===== src/rtl/booth_mac_accum.sv =====
// Streaming saturating accumulator behind the Booth multiplier: sums TERMS signed
// products, then holds the dot-product result until the consumer takes it.
module booth_mac_accum #(
  parameter int PROD_W = 8,
  parameter int ACC_W  = 16,
  parameter int TERMS  = 4,
  localparam int CNT_W = $clog2(TERMS + 1)
) (
  input  logic              clk,
  input  logic              rst,
  input  logic              prod_valid,
  output logic              prod_ready,
  input  logic [PROD_W-1:0] prod_data,
  input  logic              clear,
  output logic              res_valid,
  input  logic              res_ready,
  output logic [ACC_W-1:0]  res_data,
  output logic              res_sat,
  output logic [CNT_W-1:0]  term_cnt
);

  // Handshake rule for both ports: a beat transfers on a rising edge where
  // valid && ready are both high; prod_data is only looked at on that beat.

  typedef enum logic {
    ST_ACCUM = 1'b0,
    ST_HOLD  = 1'b1
  } state_e;

  localparam logic [CNT_W-1:0] LAST_CNT = CNT_W'(TERMS - 1);
  localparam logic [ACC_W-1:0] ACC_MAX  = {1'b0, {(ACC_W-1){1'b1}}};
  localparam logic [ACC_W-1:0] ACC_MIN  = {1'b1, {(ACC_W-1){1'b0}}};

  state_e           state_q, state_d;
  logic [ACC_W-1:0] acc_q, acc_d;
  logic [CNT_W-1:0] cnt_q, cnt_d;
  logic             sat_q, sat_d;

  logic [ACC_W:0]   sum_ext;
  logic             ovf_pos;
  logic             ovf_neg;
  logic [ACC_W-1:0] acc_clamped;
  logic             accept;

  // clear wins over a concurrent product by withdrawing ready.
  assign prod_ready = (state_q == ST_ACCUM) && !clear;
  assign accept     = prod_valid && prod_ready;

  // One guard bit is enough: the two top bits disagree exactly on overflow.
  assign sum_ext = {acc_q[ACC_W-1], acc_q}
                 + {{(ACC_W + 1 - PROD_W){prod_data[PROD_W-1]}}, prod_data};
  assign ovf_pos = (sum_ext[ACC_W:ACC_W-1] == 2'b01);
  assign ovf_neg = (sum_ext[ACC_W:ACC_W-1] == 2'b10);

  always_comb begin
    acc_clamped = sum_ext[ACC_W-1:0];
    if (ovf_pos) acc_clamped = ACC_MAX;
    if (ovf_neg) acc_clamped = ACC_MIN;
  end

  always_comb begin
    state_d = state_q;
    acc_d   = acc_q;
    cnt_d   = cnt_q;
    sat_d   = sat_q;
    if (clear) begin
      state_d = ST_ACCUM;
      acc_d   = '0;
      cnt_d   = '0;
      sat_d   = 1'b0;
    end else begin
      case (state_q)
        ST_ACCUM: begin
          if (accept) begin
            acc_d = acc_clamped;
            sat_d = sat_q | ovf_pos | ovf_neg;
            cnt_d = cnt_q + CNT_W'(1);
            if (cnt_q == LAST_CNT) state_d = ST_HOLD;
          end
        end
        ST_HOLD: begin
          if (res_ready) begin
            state_d = ST_ACCUM;
            acc_d   = '0;
            cnt_d   = '0;
            sat_d   = 1'b0;
          end
        end
        default: state_d = ST_ACCUM;
      endcase
    end
  end

  always_ff @(posedge clk) begin
    if (rst) begin
      state_q <= ST_ACCUM;
      acc_q   <= '0;
      cnt_q   <= '0;
      sat_q   <= 1'b0;
    end else begin
      state_q <= state_d;
      acc_q   <= acc_d;
      cnt_q   <= cnt_d;
      sat_q   <= sat_d;
    end
  end

  // res_valid is the FSM state itself, so the state is visible at the boundary.
  assign res_valid = (state_q == ST_HOLD);
  assign res_data  = acc_q;
  assign res_sat   = sat_q;
  assign term_cnt  = cnt_q;

endmodule


===== config.mk =====
export PLATFORM = ihp-sg13g2
export DESIGN_NAME = booth_mac_accum
export DESIGN_NICKNAME = d
export VERILOG_FILES = /design/src/rtl/booth_mac_accum.sv
export SDC_FILE = /design/constraint.sdc
export NUM_CORES = 1
export LEC_CHECK = 0
export BUFFER_PORTS_ARGS = -buffer_cell sg13g2_buf_2
export CORE_MARGIN = 20
export CORE_UTILIZATION = 30
export CTS_CLUSTER_SIZE = 4
export DETAILED_ROUTE_END_ITERATION = 6
export PLACE_DENSITY = 0.44
export SETUP_SLACK_MARGIN = 0.4
export SYNTH_ARGS = -nofsm -noshare
export SYNTH_HDL_FRONTEND = slang
export SYNTH_SLANG_ARGS = --single-unit

===== constraint.sdc =====
create_clock -name clk -period 3.6 [get_ports clk]
set_input_delay 0.72 -clock clk [delete_from_list [all_inputs] [get_ports clk]]
set_output_delay 0.72 -clock clk [all_outputs]
set_load 0.05 [all_outputs]

=== Word level (Yosys, flattened, before mapping) ===
Cells that the tools add are included.

* Register bits: 21
* Word-level logic and storage cells: 34
* Bits of input ports: 13

* Bitwise logic cells: 3
* Equal/unequal tests: 5
* Reduce and logical (&&, ||, !) cells: 5
* Add/subtract/negate cells: 2
* Multiplexer cells: 15

{| class="wikitable"
|+ Operator list
! kind !! count
|-
| two-way mux 16 bit || 4
|-
| one-hot mux 16 bit (2 select lines) || 1
|-
| adder 16 x 8 -> 17 bit || 1
|-
| two-way mux 3 bit || 2
|-
| one-hot mux 3 bit (2 select lines) || 1
|-
| two-way mux 1 bit || 5
|-
| inequality test 2 bit (second input constant) || 2
|-
| one-hot mux 1 bit (2 select lines) || 2
|-
| adder 3 x 1 -> 3 bit (second input constant) || 1
|-
| equality test 3 x 2 -> 1 bit (second input constant) || 1
|-
| equality test 2 x 1 -> 1 bit (second input constant) || 1
|-
| equality test 2 bit (second input constant) || 1
|-
| logical AND 1 bit || 2
|-
| bitwise OR 1 bit || 2
|-
| AND reduction 2 bit || 1
|-
| OR reduction 2 bit || 1
|-
| logical NOT 1 bit || 1
|-
| inverter 1 bit || 1
|}

=== Depth between registers and ports, before layout ===
Gate-level depths: netlist (run 1).

* Word-level depth: 6
* Depth in mapped cells: 10
* Depth with buffers taken out: 7

=== Worst setup path before layout (run 1) ===
OpenSTA, ideal clock, no wires.

* Path kind: input -> register
* From: input clear
* To: register acc_q[13], in the netlist res_data[13]
* Data required time: 3.477 ns
* Arrival: 2.032 ns
* Path slack: 1.445 ns
* Stages: 9
* Cells stage by stage: nor2_1 and2_1 buf_1 nand2b_1 nor3_2 or2_1 buf_4 nand4_1 nand3_1

* Cells in the longest elaborated chain, start to end: 5
* Elaborated cells between the ends (all ways): 6
* Those cells by class: eq/ne: 1; reduce/logical: 5

{| class="wikitable"
|+ Ends and longest elaborated chain
! what !! line !! text
|-
| from (decl) || 14 || <nowiki>input logic clear,</nowiki>
|-
| logical NOT 1 bit || 46 || <nowiki>assign prod_ready = (state_q == ST_ACCUM) && !clear;</nowiki>
|-
| logical AND 1 bit || 46 ||
|-
| logical AND 1 bit || 47 || <nowiki>assign accept = prod_valid && prod_ready;</nowiki>
|-
| inequality test 2 bit (no line) || - ||
|-
| AND reduction 2 bit (no line) || - ||
|-
| to (signal assigned) || 97 || <nowiki>acc_q <= '0;</nowiki>
|-
| to (signal assigned) || 102 || <nowiki>acc_q <= acc_d;</nowiki>
|-
| to (decl) || 35 || <nowiki>logic [ACC_W-1:0] acc_q, acc_d;</nowiki>
|}

Parallel ways exist; a longest one is shown, timed or not.
A chain may end at the register's enable or synchronous reset.

=== Final worst setup path (run 1) ===
* From: input prod_data[3]
* To: register acc_q[0], in the netlist res_data[0]

* Cells in the longest elaborated chain, start to end: 6
* Elaborated cells between the ends (all ways): 7
* Those cells by class: add/sub: 1; eq/ne: 2; mux: 4

{| class="wikitable"
|+ Ends and longest elaborated chain
! what !! line !! text
|-
| from (decl) || 13 || <nowiki>input logic [PROD_W-1:0] prod_data,</nowiki>
|-
| adder 16 x 8 -> 17 bit * || 51 || <nowiki>+ {{(ACC_W + 1 - PROD_W){prod_data[PROD_W-1]}}, prod_data};</nowiki>
|-
| equality test 2 x 1 -> 1 bit || 52 || <nowiki>assign ovf_pos = (sum_ext[ACC_W:ACC_W-1] == 2'b01);</nowiki>
|-
| two-way mux 16 bit || 57 || <nowiki>if (ovf_pos) acc_clamped = ACC_MAX;</nowiki>
|-
| two-way mux 16 bit * || 58 || <nowiki>if (ovf_neg) acc_clamped = ACC_MIN;</nowiki>
|-
| two-way mux 16 bit * || 74 || <nowiki>if (accept) begin</nowiki>
|-
| one-hot mux 16 bit (2 select lines) * || 72 || <nowiki>case (state_q)</nowiki>
|}

Mark *: on every way between the ends. The rest lies on a longest branch, timed or not. The select of a mux whose other input is x is not followed.

==> summary.md, run 1 <==
| Metric | Value |
|---|---|
| Status | complete, no violations |
| Ant diodes | 0 |
| CORE AREA | 10700 um^2 |
| DR WL Metal3 | 3690 um |
| Synthesized area | 3330 um^2 |
| Sequential cell area | 1030 um^2 |
| GRT Util Overall | 5.01% |
| Worst-Skew Late Latency | 0.20 ns |
| Clk buf depth | 2 |
| Most frequent cells in the layout | o21ai_1 (37), buf_2 (34), a21oi_1 (29) |
| GPL Wtd Cong | 0.507 |
| Footprint of the multi-input gates | 2020 um^2 |
| Detail Route Antenna Nets | 0 |
| Hold buffers post-CTS | 0 |
| Initial DRC Count | 73 |
| Biggest area contributors in the synthesized netlist | dfrbpq_1 (31%), o21ai_1 (10%), a21oi_1 (7.9%), nor2_1 (5.2%), nand2_1 (5.0%) |
| Power Density | 144 nW/um^2 |
| Pins Over Slew Limit | 0 |
| Delay of the slowest critical-path stage | 0.51 ns |
| Vias | 1929 |
| Post-synthesis mux area share | 1.63% |
| Share of cells above drive strength 1 | 14.6% |
| Antenna violations before repair | 0 |
| Clock transition at path regs | 0.04 ns |
| Dpl cell area | 3700 um^2 |
| CTS root buf | buf_4 |
| Design Area, Final | 3790 um^2 |
| Detailed Routing Iterations Pass 1 | 4 |
| WL per Instance | 23.9 um |
| Critical Path AT | 2.44 ns |
| Final std cells w/o fill | 323 |
| RSZ-0062 raised after global routing | no |
| Max Cap Viol | 0 |
| Post-layout util | 35.3% |
| Hold Slack | 0.321 ns |
| CP delay by family, top | compound AO/OA/AOI/OAI gates |
| H-Tree Depth | 2 |
| Post-cts sizing count | 0 |
| Metal2 WL | 3980 um |
| Starting Density | 31.1% |
| Yosys cell types | 34 |
| Vias in the first global route | 1955 |
| Largest net degree at the start of global routing | 9 |
| Fillcell total | 750 |
| Sink Count | 21 |
| Gr ovfl total | 0 |
| Chip Width | 145 um |
| Achievable Freq | 0.421 GHz |
| Final hold viol count | 0 |
| Detailed-route DRC error count | 0 |
| CTS Buf Count | 5 |
| FF+latch count, synth | 21 |
| Peak VDD IR | 1.33 mV |
| Fin crit share | 65.9% |
| Port bufs | 34 |
| Layout area overhead | 13.7% |
| TNS Setup | 0 ns |
| Skew final | 0.00648 ns |
| Cell taking the most area after synthesis | dfrbpq_1 |
| HP Class | reg2reg |
| Rel. slew slack | 77.3% |
| Well Taps | 0 |
| Mapped Cells | 264 |
| Worst path bufs/invs | 3 |
| Metal4 WL | 60 um |
| Commonest non-fill, non-tap cell in the layout | o21ai_1 |
| DP Cell Count | 315 |
| CTS tree | built |
| I/O pins | 35 |
| First-pass GRT wire length | 12200 um |
| Worst Path Required | 3.67 ns |
| Total power | 0.547 mW |
| Crit path kind | in2reg |
| Yosys top cell area share | 30.9% |
| Rows | 27 |
| Pins over their fanout limit | 0 |
| Nets | 335 |
| Lkg Pwr | 439 nW |
| Simple-gate portion of the synthesized area | 31.4% |
| Total Die Area | 21100 um^2 |
| XOR/XNOR Fraction of Synth Area | 2.18% |
| Finish-stage setup viols | 0 |
| Seq/Total Area, Yosys | 30.9% |
| Die Height | 145 um |
| Actual slew at the worst max-slew pin | 0.570 ns |
| CP max-delay cell | a221oi_1 |
| Syn avg cell area | 12.6 um^2 |
| Critical Path Fanout Max | 8 |
| Compound-Gate Fraction of Synth Area | 25.5% |
| Setup Fix Bufs, Post-CTS | 0 |
| Final worst slack | 1.23 ns |
| Crit path cell chain | buf_2, a22oi_1, o21ai_1, a221oi_1, or2_2, a21oi_1, buf_1, buf_1, o21ai_1, a21oi_1 |
| Total Wirelength | 7730 um |
| Element type at the critical path end | flip-flop |
| DP Worst Slack | 1.03 ns |
| Post-layout min period | 2.37 ns |
| Synth warn | 1 |
| Vias/cell | 5.97 |
| Crit path launch type | input port |
| Largest family of logic cells by synthesized area | simple AND/OR/NAND/NOR gates |
| Final HPWL DP | 6200 um |
-- cell type report --
type                    instances  area share, %
inverters                      19           2.78
clock buffers                   5           1.92
clock inverters                 3          0.431
flip-flops and latches         21           27.2
repair buffers                 45           10.2
tie cells                      21           4.02
multi-input cells             209           53.4
-- state kept, by name (all words and copies together), names as in the netlist --
| signal | count |
|---|---|
| term_cnt | 3 |
| res_data | 16 |
| res_valid | 1 |
| res_sat | 1 |
-- cell usage after synthesis --
cell type and n:
nor3_1 4, inv_2 1, nor2b_1 1, xor2_1 2
a22oi_1 12, mux2_1 3, and3_1 2, o21ai_1 37
buf_1 6, inv_1 18, a21oi_1 29, xnor2_1 3
nand3_1 14, buf_2 2, buf_4 4, nor2_1 24
nor3_2 2, nand3b_1 1, or2_2 3, and2_1 11
nand4_1 3, dfrbpq_1 21, nand2b_1 6, or3_1 2
a221oi_1 4, a21o_1 5, tiehi 1, nand2_1 23
or4_1 5, or2_1 6, nor4_2 1, buf_8 2
nor4_1 5, or3_2 1
-- where the power goes --
group,internal [mW],switching [mW]
Sequential,0.324,0.00650
Clock,0.0539,0.0607
Combinational,0.0337,0.0674
-- worst paths after layout --
path / from / end / slack, ns / cells past startpoint
worst min-delay path: term_cnt[2]$_SDFFE_PP0P_ / term_cnt[2]$_SDFFE_PP0P_ / 0.32 / 2
worst max register to register: res_data[1]$_SDFFE_PP0P_ / res_data[0]$_SDFFE_PP0P_ / 1.60 / 9
worst min register to register: term_cnt[2]$_SDFFE_PP0P_ / term_cnt[2]$_SDFFE_PP0P_ / 0.32 / 2
worst max-delay path: prod_data[3] / res_data[0]$_SDFFE_PP0P_ / 1.23 / 10
-- kinds of logic after synthesis --
kind of cell,count (synthesis)
other,1
DFF,21
xor gates and xnor gates,5
and+or+nand+nor,114
AOI/OAI and AO/OA,87
buffers and inverters,33
muxes,3
-- metal layers --
layer	vias up	share of wire [%]	GRT usage, %
Metal1	1044	-	-
Metal2	875	51	11.8
Metal3	10	48	8.57
Metal4	0	0.78	0
Metal5	-	0	0
-- worst reg2reg max path, stage delays in order, from the launching register on --
cell and delay (ns):
dfrbpq_1 0.22, a22oi_1 0.13, nor3_2 0.10, a221oi_1 0.49
or2_2 0.24, a21oi_1 0.18, buf_1 0.17, buf_1 0.15
o21ai_1 0.11, a21oi_1 0.08
Note: power is estimated with default switching activity, not from simulation.
==> run 2, diff against run 1 <==
--- a/config.mk
+++ b/config.mk
@@ -10,7 +10,7 @@
 export CORE_UTILIZATION = 30
 export CTS_CLUSTER_SIZE = 4
 export DETAILED_ROUTE_END_ITERATION = 6
-export PLACE_DENSITY = 0.44
+export PLACE_DENSITY = 0.46
 export SETUP_SLACK_MARGIN = 0.4
 export SYNTH_ARGS = -nofsm -noshare
 export SYNTH_HDL_FRONTEND = slang
==> constraint.sdc (replaced) <==
create_clock -name clk -period 1.96 [get_ports clk]
set_input_delay 0.392 -clock clk [delete_from_list [all_inputs] [get_ports clk]]
set_output_delay 0.392 -clock clk [all_outputs]
set_load 0.05 [all_outputs]
==> run 2 against run 1 <==
  * Clock power rose by 80%
  * Critical endpoint is now res_data[6]$_SDFFE_PP0P_
  * Combinational power rose by 100%
  * Cell area rose by 6.8%
  * Global-route usage fell by 0.061 points
  * Worst setup slack got worse by 0.75 ns
  * Count of clock-buffer cells in the layout did not move
==> summary.md, run 2 (synthesized netlist as in run 1, its figures left out) <==
| Metric | Value |
|---|---|
| CTS root buf | buf_4 |
| GRT Util Overall | 4.95% |
| Largest net degree at the start of global routing | 9 |
| Status | complete, no violations |
| Total Wirelength | 7910 um |
| Clk buf depth | 2 |
| Worst Path Required | 2.03 ns |
| Nets | 352 |
| Antenna violations before repair | 0 |
| DR WL Metal3 | 3710 um |
| Finish-stage setup viols | 0 |
| Detail Route Antenna Nets | 0 |
| Share of cells above drive strength 1 | 18.8% |
| Die Height | 145 um |
| Detailed-route DRC error count | 0 |
| Well Taps | 0 |
| Max FFs per register | 16 |
| Ant diodes | 0 |
| Peak VDD IR | 2.36 mV |
| H-Tree Depth | 2 |
| Critical Path Fanout Max | 8 |
| Fillcell total | 724 |
| Rows | 27 |
| Achievable Freq | 0.674 GHz |
| Final HPWL DP | 6200 um |
| Actual slew at the worst max-slew pin | 0.392 ns |
| Chip Width | 145 um |
| First-pass GRT wire length | 12000 um |
| Post-layout min period | 1.48 ns |
| Most frequent cells in the layout | o21ai_1 (37), buf_2 (37), a21oi_1 (27) |
| Critical Path AT | 1.56 ns |
| Delay of the slowest critical-path stage | 0.23 ns |
| Detailed Routing Iterations Pass 1 | 4 |
| Skew final | 0.00563 ns |
| CORE AREA | 10700 um^2 |
| Total power | 1.02 mW |
| Sink Count | 21 |
| CTS Buf Count | 5 |
| Pins Over Slew Limit | 0 |
| CTS tree | built |
| Pins over their fanout limit | 0 |
| Layout area overhead | 21.3% |
| I/O pins | 35 |
| Max Cap Viol | 0 |
| Worst path bufs/invs | 3 |
| GPL Wtd Cong | 0.507 |
| Metal2 WL | 4100 um |
| Element type at the critical path end | flip-flop |
| Initial DRC Count | 107 |
| WL per Instance | 23.3 um |
| Final hold viol count | 0 |
| Gr ovfl total | 0 |
| CP delay by family, top | compound AO/OA/AOI/OAI gates |
| Starting Density | 31.1% |
| Worst-Skew Late Latency | 0.19 ns |
| Total Die Area | 21100 um^2 |
| TNS Setup | 0 ns |
| Power Density | 252 nW/um^2 |
| Metal4 WL | 101 um |
| Vias in the first global route | 1975 |
| Lkg Pwr | 431 nW |
| Port bufs | 34 |
| Crit path cell chain | buf_8, a22oi_1, o21ai_1, a221oi_1, buf_1, buf_2, o21ai_1, or2_2, a22oi_1, nand3_1 |
| Crit path kind | in2reg |
| Crit path launch type | input port |
| Vias | 1993 |
| HP Class | reg2reg |
| Hold buffers post-CTS | 0 |
| Fin crit share | 75.7% |
| Vias/cell | 5.86 |
| RSZ-0062 raised after global routing | yes |
| Rel. slew slack | 84.4% |
| Clock transition at path regs | 0.04 ns |
| CP max-delay cell | a221oi_1 |
## run 2: cell types whose count changed in the layout (fill, tap and decap cells not counted), sizes merged
| cell | before | now |
|---|---|---|
| buf | 50 | 67 |
## run 2: final timing paths
path                                  from                       end  slack (ns)  depth (start not counted)
setup reg to reg  res_data[3]$_SDFFE_PP0P_  res_data[6]$_SDFFE_PP0P_        0.51                          9
setup / recovery              prod_data[3]  res_data[6]$_SDFFE_PP0P_        0.48                         10
hold reg to reg   term_cnt[2]$_SDFFE_PP0P_  term_cnt[2]$_SDFFE_PP0P_        0.33                          2
hold / removal    term_cnt[2]$_SDFFE_PP0P_  term_cnt[2]$_SDFFE_PP0P_        0.33                          2
## run 2: stage by stage
step           cells  hold WS [ns]  area [um^2]  utilization, %  setup slack, ns
6_report         340         0.328         4040            37.7            0.476
2_1_floorplan    284         0.438         3490               -            0.405
5_1_grt          340         0.365         4040            37.7            0.379
3_5_place_dp     324         0.329         3770            35.1           0.0548
3_3_place_gp     324         0.326         3770            35.1            0.110
4_1_cts          336         0.341         3890            36.3            0.391
## run 2: cell type report
class | count | area (um^2) | area share [%]
multi-input combinational | 209 | 2040 | 50.6
sequential | 21 | 1030 | 25.6
clock buffer | 5 | 72.6 | 1.79
timing repair buffer | 62 | 619 | 15.3
tie | 21 | 152 | 3.77
inverter | 19 | 105 | 2.60
clock inverter | 3 | 16.3 | 0.404
## run 2: report_power, final
| group | internal [mW] | total [mW] | switching (mW) |
|---|---|---|---|
| clock | 0.0988 | 0.207 | 0.108 |
| combinational | 0.0784 | 0.205 | 0.126 |
| sequential | 0.596 | 0.609 | 0.0124 |
| total | 0.774 | 1.02 | 0.247 |
## run 2: layer usage
layer	GRT usage, %	share of wire [%]	up-vias
Metal1	-	-	1077
Metal2	11.8	52	896
Metal3	8.42	47	20
Metal4	0	1.3	0
Metal5	0	0	-
## run 2: repair_timing
item / 4_1_cts / 5_1_grt
setup buffers: 4 / 4
setup endpoints to repair: 13 / 16
pin swaps: 3 / 14
gates resized for setup: 2 / 19
## run 2: worst register-to-register path: cells and delay by family (launching register included)
kind | cells | stage delay (ns)
and+or+nand+nor | 2 | 0.28
buffers and inverters | 2 | 0.21
AOI/OAI and AO/OA | 5 | 0.63
DFF | 1 | 0.20
==> run 3, diff against run 2 <==
--- a/config.mk
+++ b/config.mk
@@ -10,7 +10,7 @@
 export CORE_UTILIZATION = 30
 export CTS_CLUSTER_SIZE = 4
 export DETAILED_ROUTE_END_ITERATION = 6
-export PLACE_DENSITY = 0.46
+export PLACE_DENSITY = 0.44
 export SETUP_SLACK_MARGIN = 0.4
 export SYNTH_ARGS = -nofsm -noshare
 export SYNTH_HDL_FRONTEND = slang
==> constraint.sdc (replaced) <==
create_clock -name clk -period 1.4 [get_ports clk]
set_input_delay 0.28 -clock clk [delete_from_list [all_inputs] [get_ports clk]]
set_output_delay 0.28 -clock clk [all_outputs]
set_load 0.05 [all_outputs]
==> run 3 against run 2 <==
  * The run now ends with setup timing unresolved
  * Cell area rose by 13%
  * Count of clock-buffer cells in the layout is the same
  * Critical endpoint is now res_data[0]$_SDFFE_PP0P_
  * Sequential power up 40%
  * Clock power increased by 43%
  * Critical path depth decreased by 1
==> summary.md, run 3 (synthesized netlist as in run 1, its figures left out) <==
| Metric | Value |
|---|---|
| Total Wirelength | 8420 um |
| CP max-delay cell | dfrbpq_2 |
| HP Class | in2reg |
| Worst setup path startpoint | res_data[3]$_SDFFE_PP0P_ |
| Pins over their fanout limit | 0 |
| Achievable Freq | 0.698 GHz |
| Failing checks | setup timing |
| Well Taps | 0 |
| Fillcell total | 722 |
| Nets | 406 |
| Vias/cell | 5.57 |
| Pins Over Slew Limit | 0 |
| Psw | 0.370 mW |
| Delay of the slowest critical-path stage | 0.21 ns |
| Fin crit share | 102% |
| CTS tree | built |
| Share of cells above drive strength 1 | 23.1% |
| GR Layer Usage Metal3 | 9.21% |
| Worst-Skew Late Latency | 0.20 ns |
| Vias in the first global route | 2231 |
| H-Tree Depth | 2 |
| Actual slew at the worst max-slew pin | 0.199 ns |
| Max Cap Viol | 0 |
| Clk buf depth | 2 |
| Critical Path Fanout Max | 5 |
| First-pass GRT wire length | 13300 um |
| Rel. slew slack | 92.1% |
| Antenna violations before repair | 0 |
| Element type at the critical path end | flip-flop |
| Final worst slack | -0.0321 ns |
| Most frequent cells in the layout | buf_1 (59), buf_2 (44), o21ai_1 (37) |
| Design Area, Final | 4560 um^2 |
| Critical Path AT | 1.50 ns |
| Final hold viol count | 0 |
| Rows | 27 |
| Detail Route Antenna Nets | 0 |
| Hold Slack | 0.305 ns |
| Total Die Area | 21100 um^2 |
| Lkg Pwr | 399 nW |
| GR Layer Usage Metal4 | 0% |
| Largest net degree at the start of global routing | 9 |
| Detailed Routing Iterations Pass 1 | 4 |
| Status | complete, but fails checks |
| Layout area overhead | 36.9% |
| WL per Instance | 21.4 um |
| Sink Count | 21 |
| Finish-stage setup viols | 6 |
| Most used routing layer | Metal2 |
| Max FFs per register | 16 |
| Crit path launch type | flip-flop |
| RSZ-0062 raised after global routing | yes |
| Detailed-route DRC error count | 0 |
| Initial DRC Count | 138 |
| Crit path cell chain | a22oi_1, o21ai_1, a221oi_1, buf_2, or2_2, a221oi_1, buf_4, o21ai_1, a21oi_1 |
| Post-layout util | 42.5% |
| R2R Path Start | res_data[3]$_SDFFE_PP0P_ |
| GRT Util Overall | 5.47% |
| Post-layout min period | 1.43 ns |
| Power Density | 325 nW/um^2 |
| CP delay by family, top | compound AO/OA/AOI/OAI gates |
| CORE AREA | 10700 um^2 |
| Port bufs | 34 |
| TNS Setup | -0.0809 ns |
| Worst path bufs/invs | 2 |
| Worst Path Required | 1.46 ns |
| Clock transition at path regs | 0.05 ns |
| GRT Metal2 Usage | 13.1% |
| Chip Width | 145 um |
| Die Height | 145 um |
| Int Pwr | 1.11 mW |
| Skew final | 0.00735 ns |
| HP Start | res_ready |
| CTS Buf Count | 5 |
| Ant diodes | 0 |
| Dpl cell area | 4220 um^2 |
| Gr ovfl total | 0 |
| Flop pwr share | 57.4% |
| CTS root buf | buf_4 |
| Vias | 2195 |
| Comb power frac | 22.7% |
| Clock group share of total power | 20.0% |
| GPL Wtd Cong | 0.498 |
| Crit path kind | reg2reg |
| Peak VDD IR | 4.48 mV |
| Hold buffers post-CTS | 0 |
| Commonest non-fill, non-tap cell in the layout | buf_1 |
| Starting Density | 31.1% |
| Sw frac | 24.9% |
| Final HPWL DP | 6670 um |
| I/O pins | 35 |
-- run 3: layout make-up --
cell class / instances / area [um^2] / area share (%)
Sequential cell: 21 / 1050 / 23.0
Multi-Input combinational cell: 209 / 2090 / 45.7
Clock inverter: 3 / 16.3 / 0.358
Clock buffer: 5 / 72.6 / 1.59
Inverter: 19 / 105 / 2.31
Timing Repair Buffer: 116 / 1080 / 23.7
Tie cell: 21 / 152 / 3.34
-- run 3: worst paths after layout --
kind / endpoint / depth (start not counted) / slack (ns)
worst max-delay path: res_data[0]$_SDFFE_PP0P_ / 9 / -0.03
worst min-delay path: res_valid$_SDFF_PP0_ / 3 / 0.30
worst max register to register: res_data[0]$_SDFFE_PP0P_ / 9 / -0.03
worst min register to register: term_cnt[2]$_SDFFE_PP0P_ / 2 / 0.32
-- run 3: through the flow --
step	power [mW]	instances	worst slack [ns]
2_1_floorplan	1.07	284	-0.0403
3_3_place_gp	1.17	373	-0.224
3_5_place_dp	1.17	373	-0.233
4_1_cts	1.49	392	-0.0557
5_1_grt	1.56	394	-0.150
6_report	1.48	394	-0.0321
-- run 3: worst register-to-register path, stage by stage (launching register included) --
cell,delay [ns]
dfrbpq_2,0.21
a22oi_1,0.08
o21ai_1,0.14
a221oi_1,0.13
buf_2,0.13
or2_2,0.14
a221oi_1,0.17
buf_4,0.16
o21ai_1,0.06
a21oi_1,0.08
-- run 3: what timing repair did --
action	CTS	global route
endpoints found under the hold margin	0	0
pin swaps	19	11
endpoints found under the setup margin	19	26
resized for setup	8	18
setup buffers	11	2
cloned	0	0
-- run 3: layer usage --
layer	up-vias	wire (um)
Metal1	1189	-
Metal2	981	4360
Metal3	25	3890
Metal4	0	161
Metal5	-	0
-- run 3: power groups by stage --
stage / clock [mW] / combinational (mW) / sequential (mW)
after floorplan: 0 / 0.178 / 0.893
after global placement: 0 / 0.308 / 0.863
after detailed placement: 0 / 0.307 / 0.863
after CTS: 0.314 / 0.321 / 0.850
after global routing: 0.341 / 0.370 / 0.852
final: 0.297 / 0.336 / 0.852
